`config.mk`:
```
export PLATFORM = asap7
export DESIGN_NAME = meoww_stim_seq
export DESIGN_NICKNAME = d
export VERILOG_FILES = /design/src/rtl/meoww_stim_seq.sv
export SDC_FILE = /design/constraint.sdc
export NUM_CORES = 1
export LEC_CHECK = 0
export BUFFER_PORTS_ARGS = -buffer_cell BUFx2_ASAP7_75t_R
export CORE_UTILIZATION = 60
export CORNER = BC
export DETAILED_ROUTE_END_ITERATION = 6
export HOLD_SLACK_MARGIN = 10.0
export PLACE_DENSITY = 0.79
export SYNTH_ARGS = -nofsm -noshare
export SYNTH_HDL_FRONTEND = slang
export SYNTH_SLANG_ARGS = --single-unit
```
`constraint.sdc`:
```
# times in ps, capacitances in fF
create_clock -name clk -period 740 [get_ports clk]
set_input_delay 185 -clock clk [delete_from_list [all_inputs] [get_ports clk]]
set_output_delay 185 -clock clk [all_outputs]
set_load 3 [all_outputs]
```
`src/rtl/meoww_stim_seq.sv`:
```
// Stimulus sequencer: sweeps {a,b,c} through all 8 vectors, stepped by a
// debounced push-button (manual) or a dwell timer (auto).
module meoww_stim_seq #(
  parameter int DEB_CYCLES   = 1_000_000,
  parameter int DWELL_CYCLES = 100_000_000
) (
  input  logic       clk,
  input  logic       rst,
  input  logic       btn_step,
  input  logic       auto_en,
  input  logic       hold,
  output logic       a,
  output logic       b,
  output logic       c,
  output logic [2:0] vec_idx,
  output logic       vec_valid,
  output logic       sweep_done,
  output logic [7:0] sweep_cnt
);

  localparam int DEB_W   = (DEB_CYCLES > 1) ? $clog2(DEB_CYCLES) : 1;
  localparam int DWELL_W = (DWELL_CYCLES > 1) ? $clog2(DWELL_CYCLES) : 1;
  localparam logic [DEB_W-1:0]   DEB_LAST   = DEB_W'(DEB_CYCLES - 1);
  localparam logic [DWELL_W-1:0] DWELL_LAST = DWELL_W'(DWELL_CYCLES - 1);

  localparam logic [1:0] ST_IDLE = 2'd0;
  localparam logic [1:0] ST_MAN  = 2'd1;
  localparam logic [1:0] ST_AUTO = 2'd2;

  logic               s1, s2, stable, stable_d, step_p;
  logic [DEB_W-1:0]   deb_cnt;
  logic [DWELL_W-1:0] dwell;
  logic [1:0]         state;
  logic               adv;

  function automatic logic [7:0] sat_inc8(input logic [7:0] v);
    return (v == 8'hFF) ? v : v + 8'd1;
  endfunction

  // Button synchronizer, debounce and rising-edge pulse
  always_ff @(posedge clk or posedge rst) begin
    if (rst) begin
      s1       <= 1'b0;
      s2       <= 1'b0;
      stable   <= 1'b0;
      stable_d <= 1'b0;
      step_p   <= 1'b0;
      deb_cnt  <= '0;
    end else begin
      s1       <= btn_step;
      s2       <= s1;
      stable_d <= stable;
      step_p   <= stable & ~stable_d;
      if (s2 != stable) begin
        if (deb_cnt == DEB_LAST) begin
          stable  <= s2;
          deb_cnt <= '0;
        end else begin
          deb_cnt <= deb_cnt + DEB_W'(1);
        end
      end else begin
        deb_cnt <= '0;
      end
    end
  end

  // A pending mode change suppresses any advance in the same cycle
  always_comb begin
    adv = 1'b0;
    if (state == ST_MAN && !auto_en && step_p)
      adv = 1'b1;
    else if (state == ST_AUTO && auto_en && !hold && dwell == DWELL_LAST)
      adv = 1'b1;
  end

  // Mode FSM, dwell timer and vector register
  always_ff @(posedge clk or posedge rst) begin
    if (rst) begin
      state      <= ST_IDLE;
      dwell      <= '0;
      vec_idx    <= 3'd0;
      vec_valid  <= 1'b0;
      sweep_done <= 1'b0;
      sweep_cnt  <= 8'd0;
    end else begin
      vec_valid  <= (state == ST_IDLE) || adv;
      sweep_done <= adv && (vec_idx == 3'd7);
      if (adv) begin
        vec_idx <= vec_idx + 3'd1;
        if (vec_idx == 3'd7)
          sweep_cnt <= sat_inc8(sweep_cnt);
      end

      if (state != ST_AUTO || !auto_en)
        dwell <= '0;
      else if (!hold)
        dwell <= (dwell == DWELL_LAST) ? '0 : dwell + DWELL_W'(1);

      case (state)
        ST_IDLE: state <= auto_en ? ST_AUTO : ST_MAN;
        ST_MAN:  if (auto_en) state <= ST_AUTO;
        ST_AUTO: if (!auto_en) state <= ST_MAN;
        default: state <= ST_IDLE;
      endcase
    end
  end

  assign a = vec_idx[2];
  assign b = vec_idx[1];
  assign c = vec_idx[0];

endmodule

```
==> results of run 1 <==
==> layout make-up <==
class                           instances  area share (%)
Tap cell                               64            3.40
Tie cell                               67            5.35
Clock inverter                          3           0.452
Clock buffer                           13            2.29
Multi-Input combinational cell        195            37.2
Sequential cell                        67            46.3
Inverter                               29            2.34
Timing Repair Buffer                   20            2.66
==> routing by layer <==
layer	share of wire, %	track usage, %
M3	48	13.9
M2	41	18.7
M6	0	0
M5	2.6	2.90
M7	0	0
M4	7.6	1.89
==> path summary, 6_finish.rpt <==
check / slack [ps] / end / from
max reg2reg: 466 / sweep_cnt[5]$_DFFE_PP0P_ / dwell[13]$_DFFE_PP0P_
min in group asynchronous: 187 / deb_cnt[16]$_DFF_PP0_ / rst
max: 394 / dwell[12]$_DFFE_PP0P_ / hold
min: 32 / s2$_DFF_PP0_ / s1$_DFF_PP0_
max in group asynchronous: 513 / deb_cnt[3]$_DFF_PP0_ / rst
min reg2reg: 32 / s2$_DFF_PP0_ / s1$_DFF_PP0_
==> power groups by stage <==
| stage | logic [mW] | registers (mW) | clock network (mW) |
|---|---|---|---|
| floorplan | 0.0150 | 0.0892 | 0 |
| global placement | 0.0175 | 0.0893 | 0 |
| CTS | 0.0178 | 0.0866 | 0.0875 |
| global route | 0.0188 | 0.0869 | 0.0914 |
| detailed placement | 0.0177 | 0.0894 | 0 |
| finish | 0.0178 | 0.0866 | 0.0871 |
==> critical path, cell delays in order <==
cell	delay [ps]
BUFx2	21
OR5x1	50
OR3x1	32
OR2x2	23
OR3x1	25
XOR2x2	26
AND2x2	14
==> state kept, by name (all words and copies together) (netlist names) <==
signal / count
dwell: 27
deb_cnt: 20
sweep_cnt: 8
vec_idx: 3
state: 2
s1: 1
s2: 1
stable: 1
stable_d: 1
step_p: 1
sweep_done: 1
vec_valid: 1
==> Yosys cell counts (all sizes together) <==
cell type  instances
DFFASRHQN         67
AND3              30
INV               29
OR3               27
NAND2             24
AND2              17
OR4               16
OAI21             14
OR2               13
XOR2              13
XNOR2             12
OR5               11
BUF                8
AND4               4
NOR2               4
OA21               4
AOI21              3
AOI22              1
NOR3               1
OA31               1
TIEHI              1
==> cells in the final DEF (no fill, tap or decap), drive strengths merged <==
cell        n
DFFASRHQN  67
OR4        16
OAI21      14
AND2       17
TIEHI      67
OA21        4
NAND2      24
OR3        27
NOR2        4
AND3       30
BUF        33
AOI21       3
AND4        4
OR2        13
XOR2       13
OA31        1
XNOR2      12
NOR3        1
AOI22       1
OR5        11
INV        32
==> metrics by stage <==
| step | std cells | setup WS, ps | hold WS (ps) | cell area, um^2 | util, % |
|---|---|---|---|---|---|
| after floorplan | 366 | 383 | 30.8 | 50.6 | - |
| after global placement | 442 | 352 | 31.6 | 53.3 | 69.7 |
| after detailed placement | 442 | 348 | 32.0 | 53.3 | 69.7 |
| after CTS | 458 | 396 | 32.5 | 54.8 | 71.6 |
| after global routing | 458 | 394 | 33.6 | 54.8 | 71.6 |
| final | 458 | 394 | 32.4 | 54.8 | 71.6 |
==> cells by family after synthesis <==
| family | Yosys count | share of synthesized area [%] |
|---|---|---|
| AND/OR/NAND/NOR | 147 | 28.4 |
| flip-flops | 67 | 53.2 |
| buffers and inverters | 37 | 4.03 |
| XOR/XNOR | 25 | 8.55 |
| AO/OA/AOI/OAI | 23 | 5.77 |
| other | 1 | 0.0916 |
==> summary.md, run 1 <==
| Metric | Value |
|---|---|
| Worst Hold Depth | `1` |
| Tot Pwr | `roughly 0.19 mW` |
| Worst EP required | `roughly 770 ps` |
| FMAX | `~2.9 GHz` |
| Unrepaired setup endpoints after global routing | `no` |
| VDD IR max | `~1.4 mV` |
| Area Overhead vs Synth | `14.8%` |
| DR WL M3 | `roughly 340 um` |
| ANT nets after route | `0` |
| Vias per cell | `around 6.5` |
| Setup TNS | `0 ps` |
| Worst hold path class | `reg -> reg` |
| Internal | `0.128 mW` |
| # fillers | `around 400` |
| Number of H-tree levels | `3` |
| Congestion Overflow GR | `0` |
| Standard-cell row count | `32` |
| CP Class | `in -> reg` |
| Routed WL | `between 600 and 700 um` |
| Clock Pin Slew Worst Setup and Hold Paths | `26 ps` |
| Synthesized cell area | `~48 um^2` |
| Synth area leader | `DFFASRHQNx1` |
| Core area | `approximately 77 um^2` |
| Depth of the most critical reg-to-reg path | `6` |
| Vias in the first global route | `roughly 2700` |
| Port-buffer cells | `20` |
| Register Area | `between 20 and 30 um^2` |
| Post-synthesis cell type count | `23` |
| Drt wl/cell | `approximately 1.5 um` |
| CTS tree | `built` |
| Share of power burned in registers | `between 40% and 50%` |
| Area of the multi-input gates | `~20 um^2` |
| Sequential fraction of the synthesis area | `approximately 53%` |
| Pin count of the biggest net entering global routing | `roughly 70` |
| Initial Utilization | `between 60% and 70%` |
| Syn avg cell area | `about 0.16 um^2` |
| Post-DP HPWL | `between 400 and 500 um` |
| Yosys reg bits | `67` |
| Io pins | `21` |
| Initial drt markers | `67` |
| Vias | `2985` |
| Clock Skew | `approximately 4.6 ps` |
| Clock root buffer | `BUFx2` |
| Total Die Area | `about 120 um^2` |
| RePlAce Congestion | `approximately 0.55` |
| DRC viols | `0` |
| WL M2 | `roughly 290 um` |
| WL M4 | `53 um` |
| Worst-skew pair later-pin latency | `about 46 ps` |
| P per Cell Area | `~3500 nW/um^2` |
| Proportion of layout cells with a drive suffix above 1 | `a little under a quarter` |
| Final setup vio count | `0` |
| Post-CTS setup buffers | `0` |
| Worst slew pin tran | `around 220 ps` |
| Switching power | `around 0.063 mW` |
| Net Sw Frac | `between 30% and 40%` |
| Drt pass-1 iters | `3` |
| Antenna diode count | `0` |
| DIE WIDTH | `10.9 um` |
| Total track usage | `7.51%` |
| Cts repair resizes | `0` |
| Clock buffers created by TritonCTS | `9` |
| Final hold vios | `0` |
| Period minus WS final | `between 300 and 400 ps` |
| CP startpoint kind | `input pin` |
| Cell leakage power | `about 24 nW` |
| Final Max Tran Viols | `0` |
| Clock power frac | `45.5%` |
| Net count, final | `a little under 400` |
| Max cap viols | `0` |
| Ys Warns | `1` |
| Outcome | `completed` |
| Period Utilization, post-route | `46.8%` |
| Crit path max fanout | `11` |
| Crit end category | `flip-flop` |
| Crit path DAT | `378 ps` |
| Top post-synthesis cells by area | `DFFASRHQNx1, AND3x1, OR3x1` |
| Die Ht | `between 10 and 15 um` |
| Clock Tree Buf Depth | `2` |
| # clock sinks | `between 60 and 70` |
| Synth top area share | `between 50% and 60%` |
| Tightest slew margin relative to the limit | `approximately 33%` |
| Post-Synthesis Cells | `300` |
| Hold_buf cts | `0` |
| Global-route wire length before repair | `approximately 1200 um` |
| Combinational group share of total power | `a little under a tenth` |
Note: power is estimated with default switching activity, not from simulation.
==> inputs of run 2 (changes only) <==
- CORE_UTILIZATION: 60 -> 55
- PLACE_DENSITY: 0.79 -> 0.76
- clock period: 740 -> 280 ps (I/O delays scaled with it)
==> run 2 against run 1 <==
Against the previous run:
- critical path depth decreased by 1
- clock skew increased by 0.87 ps
- sequential share of layout area decreased by 0.95 points
- die area increased by 7.4%
- worst setup slack got worse by 380 ps
==> summary.md, run 2 (same netlist as run 1, synthesis figures left out) <==
| Metric | Value |
|---|---|
| Routed WL | `705 um (was 697 um)` |
| CP delay by family, top | `simple AND/OR/NAND/NOR gates (unchanged)` |
| Worst slew pin tran | `85.8 ps (was 216 ps)` |
| Clock Skew | `5.49 ps (was 4.62 ps)` |
| Cts repair resizes | `0 (unchanged)` |
| Final Non-Filler Cells | `472 (was 458)` |
| CP Class | `reg -> reg (was in -> reg)` |
| Post-DP HPWL | `512 um (was 492 um)` |
| Biggest regs | `dwell (27), deb_cnt (20), sweep_cnt (8) (unchanged)` |
| WL M2 | `274 um (was 287 um)` |
| DR WL M3 | `353 um (was 338 um)` |
| RePlAce Congestion | `0.547 (was 0.545)` |
| Proportion of layout cells with a drive suffix above 1 | `25.2% (was 23.4%)` |
| Total Die Area | `128 um^2 (was 119 um^2)` |
| Period minus WS final | `around 260 ps` |
| Final setup vio count | `0 (unchanged)` |
| Period Utilization, post-route | `a little over nine tenths` |
| Worst-skew pair later-pin latency | `47 ps (was 46 ps)` |
| Clock buffers created by TritonCTS | `9 (unchanged)` |
| Vias | `3003 (was 2985)` |
| Outcome | `completed (unchanged)` |
| Max reg flops | `27 (unchanged)` |
| Final Max Tran Viols | `0 (unchanged)` |
| Initial drt markers | `91 (was 67)` |
| CP startpoint kind | `flip-flop (was input pin)` |
| Clock Tree Buf Depth | `2 (unchanged)` |
| Placed cell area | `54.4 um^2 (was 53.3 um^2)` |
| Antenna diode count | `0 (unchanged)` |
| Area Overhead vs Synth | `17.2% (was 14.8%)` |
| CTS tree | `built (unchanged)` |
| Congestion Overflow GR | `0 (unchanged)` |
| Initial Utilization | `56.0% (was 62.4%)` |
| VDD IR max | `2.50 mV (was 1.39 mV)` |
| Clock root buffer | `BUFx2 (unchanged)` |
| Net count, final | `404 (was 394)` |
| Hold_buf cts | `0 (unchanged)` |
| Unrepaired setup endpoints after global routing | `no (unchanged)` |
| FMAX | `around 3.8 GHz` |
| Vias per cell | `6.36 (was 6.52)` |
| ANT nets after route | `0 (unchanged)` |
| Max cap viols | `0 (unchanged)` |
| WP buf/inv | `0 (was 1)` |
| P per Cell Area | `9330 nW/um^2 (was 3490 nW/um^2)` |
| Die Ht | `11.3 um (was 10.9 um)` |
| CP cell instances | `OR4x1 -> OR5x1 -> OR5x1 -> OA31x2 -> OR5x1 -> XNOR2x2 (was BUFx2 -> OR5x1 -> OR3x1 -> OR2x2 -> OR3x1 -> XOR2x2 -> AND2x2)` |
| Crit path DAT | `298 ps (was 378 ps)` |
| Drt wl/cell | `1.49 um (was 1.52 um)` |
| Post-CTS setup buffers | `0 (unchanged)` |
| Worst hold path class | `in -> reg (was reg -> reg)` |
| Number of H-tree levels | `3 (unchanged)` |
| Core area | `85.3 um^2 (was 76.5 um^2)` |
| Drt pass-1 iters | `3 (unchanged)` |
| Tightest slew margin relative to the limit | `73.2% (was 32.6%)` |
| Cell leakage power | `25.2 nW (was 23.7 nW)` |
| DIE WIDTH | `11.3 um (was 10.9 um)` |
| Final hold vios | `0 (unchanged)` |
| Global-route wire length before repair | `1220 um (was 1190 um)` |
| Total track usage | `7.33% (was 7.51%)` |
| DRC viols | `0 (unchanged)` |
| Setup TNS | `0 ps (unchanged)` |
| Post-route worst setup slack | `16.5 ps (was 394 ps)` |
| Crit path max fanout | `12 (was 11)` |
| Most frequent CP cell | `OR5x1 (was OR3x1)` |
| Placement-stage worst setup slack | `21.2 ps (was 348 ps)` |
| DP Cell Count | `456 (was 442)` |
| Port-buffer cells | `20 (unchanged)` |
| Pin count of the biggest net entering global routing | `42 (was 68)` |
| Standard-cell row count | `34 (was 32)` |
| Post-route cell area | `56.0 um^2 (was 54.8 um^2)` |
| Clock Pin Slew Worst Setup and Hold Paths | `26 ps (about the same)` |
| # clock sinks | `67 (unchanged)` |
| Vias in the first global route | `2776 (was 2669)` |
| Worst EP required | `314 ps (was 772 ps)` |
| Top register by number of flip-flops | `dwell (unchanged)` |
| Commonest cells after routing, fill and taps aside | `DFFASRHQNx1, TIEHIx1, AND3x1 (was DFFASRHQNx1, TIEHIx1, AND3x1, BUFx2, INVx1)` |
| Tot Pwr | `0.522 mW (was 0.192 mW)` |
| WL M4 | `63 um (was 53 um)` |
| Crit end category | `flip-flop (unchanged)` |
| Slowest CP cell | `DFFASRHQNx1 (was OR5x1)` |
| Worst path max stage delay | `50 ps (about the same)` |
| Io pins | `21 (unchanged)` |
-- run 2: worst paths after layout --
check                                           start                       end  slack [ps]  cells past startpoint
min in group asynchronous                         rst  sweep_cnt[4]$_DFFE_PP0P_          35                      2
worst min register to register           s1$_DFF_PP0_              s2$_DFF_PP0_          31                      1
worst min-delay path                         btn_step              s1$_DFF_PP0_          19                      1
worst max-delay path            dwell[15]$_DFFE_PP0P_  sweep_cnt[5]$_DFFE_PP0P_          17                      6
max in group asynchronous                         rst     deb_cnt[11]$_DFF_PP0_         178                      3
worst max register to register  dwell[15]$_DFFE_PP0P_  sweep_cnt[5]$_DFFE_PP0P_          17                      6
-- run 2: report_power, final --
| group | internal [mW] | total (mW) | switching (mW) |
|---|---|---|---|
| Clock | 0.109 | 0.244 | 0.135 |
| Sequential | 0.223 | 0.229 | 0.00588 |
| Combinational | 0.0158 | 0.0491 | 0.0333 |
-- run 2: metal layers --
layer / share of wire [%] / vias up / track usage, %
M7: 0 / - / 0
M6: 0 / 0 / 0
M5: 2.0 / 0 / 2.37
M4: 8.9 / 18 / 2.15
M3: 50 / 150 / 14.3
M2: 39 / 1687 / 17.4
M1: - / 1148 / -
-- run 2: final cells by class --
cell class	count	area, um^2
fillers	432	29.3
flip-flops and latches	67	25.4
multi-input cells	195	20.4
tie cells	67	2.93
repair buffers	30	2.39
well taps	68	1.98
inverters	29	1.28
clock buffers	12	1.24
clock inverters	4	0.365
-- run 2: through the flow --
stage               hold slack (ps)  util, %
finish                         19.2     65.6
floorplan                      30.8        -
global route                   15.5     65.6
global placement               31.0     63.8
detailed placement             31.1     63.8
CTS                            19.0     65.6
==> inputs of run 3 (changes only) <==
- PLACE_DENSITY: 0.76 -> 0.78
==> run 3 against run 2 <==
Against the previous run:
- highest routed layer unchanged
- maximum frequency shrank 0.18%
- worst hold slack better by 0.073 ps
- sequential power barely moved
- cell count is 0.42% lower
- power decreased by 3.1%
- register-to-register slack barely moved
- clock power decreased by 7%
- largest power group is now registers
- clock-buffer cell count shrank 2
- critical path type unchanged
- largest cell class unchanged
- utilization decreased by 0.39 points
==> summary.md, run 3 (same netlist as run 1, synthesis figures left out) <==
| Metric | Value |
|---|---|
| Outcome | `completed (unchanged)` |
| Tightest slew margin relative to the limit | `72.6% (was 73.2%)` |
| Depth of the most critical reg-to-reg path | `6 (unchanged)` |
| Number of H-tree levels | `3 (unchanged)` |
| Die Ht | `11.3 um (unchanged)` |
| CTS tree | `built (unchanged)` |
| Clock Skew | `4.60 ps (was 5.49 ps)` |
| # fillers | `427 (was 432)` |
| Total track usage | `7.16% (was 7.33%)` |
| M2 Resource Use GR | `16.7% (was 17.4%)` |
| Worst hold path class | `in -> reg (unchanged)` |
| Core area | `85.3 um^2 (unchanged)` |
| Antenna diode count | `0 (unchanged)` |
| VDD IR max | `2.71 mV (was 2.50 mV)` |
| Max cap viols | `0 (unchanged)` |
| Worst-skew pair later-pin latency | `47 ps (about the same)` |
| Vias per cell | `6.25 (was 6.36)` |
| Period minus WS final | `264 ps (was 263 ps)` |
| Initial drt markers | `94 (was 91)` |
| Global-route wire length before repair | `1180 um (was 1220 um)` |
| ANT nets after route | `0 (unchanged)` |
| Congestion Overflow GR | `0 (unchanged)` |
| Post-DP HPWL | `503 um (was 512 um)` |
| Final Max Tran Viols | `0 (unchanged)` |
| WHS | `19.3 ps (was 19.2 ps)` |
| Post-route worst setup slack | `16.0 ps (was 16.5 ps)` |
| Worst slew pin tran | `87.6 ps (was 85.8 ps)` |
| Vias | `2936 (was 3003)` |
| Pin count of the biggest net entering global routing | `41 (was 42)` |
| Total Die Area | `128 um^2 (unchanged)` |
| Final setup vio count | `0 (unchanged)` |
| Period Utilization, post-route | `94.3% (was 94.1%)` |
| GR Util M3 | `14.0% (was 14.3%)` |
| RePlAce Congestion | `0.562 (was 0.547)` |
| P per Cell Area | `9090 nW/um^2 (was 9330 nW/um^2)` |
| Register Area | `25.4 um^2 (unchanged)` |
| DIE WIDTH | `11.3 um (unchanged)` |
| Port-buffer cells | `20 (unchanged)` |
| M4 usage | `1.99% (was 2.15%)` |
| Worst Hold Depth | `1 (unchanged)` |
| Proportion of layout cells with a drive suffix above 1 | `24.9% (was 25.2%)` |
| Placement-stage worst setup slack | `19.7 ps (was 21.2 ps)` |
| Initial Utilization | `56.0% (unchanged)` |
| Crit end category | `flip-flop (unchanged)` |
| Clock Tree Buf Depth | `2 (unchanged)` |
| Standard-cell row count | `34 (unchanged)` |
| Cts repair resizes | `0 (unchanged)` |
| Crit path max fanout | `12 (unchanged)` |
| Routed WL | `689 um (was 705 um)` |
| Cell leakage power | `24.7 nW (was 25.2 nW)` |
| # clock sinks | `67 (unchanged)` |
| Net count, final | `402 (was 404)` |
| Setup TNS | `0 ps (unchanged)` |
| Commonest cells after routing, fill and taps aside | `DFFASRHQNx1, TIEHIx1, AND3x1 (unchanged)` |
| Vias in the first global route | `2722 (was 2776)` |
| Biggest regs | `dwell (27), deb_cnt (20), sweep_cnt (8) (unchanged)` |
| Clock Pin Slew Worst Setup and Hold Paths | `27 ps (was 26 ps)` |
| Core Util, Final | `65.3% (was 65.6%)` |
| Max reg flops | `27 (unchanged)` |
| Final hold vios | `0 (unchanged)` |
| Top register by number of flip-flops | `dwell (unchanged)` |
| Clock root buffer | `BUFx2 (unchanged)` |
| Unrepaired setup endpoints after global routing | `no (unchanged)` |
| Area of the multi-input gates | `20.4 um^2 (unchanged)` |
| Drt pass-1 iters | `4 (was 3)` |
| Post-route cell area | `55.6 um^2 (was 56.0 um^2)` |
| Hold_buf cts | `0 (unchanged)` |
| CP startpoint kind | `flip-flop (unchanged)` |
| Clock buffers created by TritonCTS | `9 (unchanged)` |
| Io pins | `21 (unchanged)` |
| GR peak layer | `M2 (unchanged)` |
| Post-CTS setup buffers | `0 (unchanged)` |
| Area Overhead vs Synth | `16.5% (was 17.2%)` |
| CP Class | `reg -> reg (unchanged)` |
| Drt wl/cell | `1.47 um (was 1.49 um)` |
| Worst EP required | `315 ps (was 314 ps)` |
| Placed cell area | `54.2 um^2 (was 54.4 um^2)` |
| DRC viols | `0 (unchanged)` |
| FMAX | `3.79 GHz (was 3.80 GHz)` |
| Crit path DAT | `299 ps (was 298 ps)` |
## run 3: cell count changes in the layout (fill, tap and decap cells not counted)
cell,change
BUFx3,-2
BUFx8,-2
INVx5,+2
INVx3,+1
INVx4,-1
## run 3: critical path, cell delays in order, from the launching register on
cell,delay (ps)
DFFASRHQNx1,51
OR4x1,38
OR5x1,34
OR5x1,36
OA31x2,34
OR5x1,36
XNOR2x2,21
## run 3: path summary, 6_finish.rpt
path / startpoint / end / slack [ps]
worst max-delay path: dwell[15]$_DFFE_PP0P_ / sweep_cnt[5]$_DFFE_PP0P_ / 16
worst min-delay path: btn_step / s1$_DFF_PP0_ / 19
worst max register to register: dwell[15]$_DFFE_PP0P_ / sweep_cnt[5]$_DFFE_PP0P_ / 16
worst min register to register: s1$_DFF_PP0_ / s2$_DFF_PP0_ / 31
max in group asynchronous: rst / dwell[18]$_DFFE_PP0P_ / 176
min in group asynchronous: rst / sweep_cnt[3]$_DFFE_PP0P_ / 36
## run 3: power by group
part	switching (mW)	internal [mW]
sequential	0.00576	0.223
clock	0.145	0.0833
combinational	0.0334	0.0158
## run 3: area by class of cell
cell class,count,share of cell area [%]
Tie cell,67,5.27
Tap cell,68,3.56
Clock inverter,6,0.996
Multi-Input combinational cell,195,36.6
Timing Repair Buffer,28,3.98
Clock buffer,10,1.60
Inverter,29,2.31
Sequential cell,67,45.6
## run 3: routing by layer
| layer | vias to the layer above | wire length [um] |
|---|---|---|
| M1 | 1139 | - |
| M2 | 1645 | 273 |
| M3 | 132 | 338 |
| M4 | 20 | 59 |
| M5 | 0 | 18 |
| M6 | 0 | 0 |
| M7 | - | 0 |
## run 3: per-stage QoR
step	power, mW	std cells
floorplan	0.275	366
global placement	0.284	454
detailed placement	0.285	454
CTS	0.507	470
global route	0.521	470
finish	0.506	470
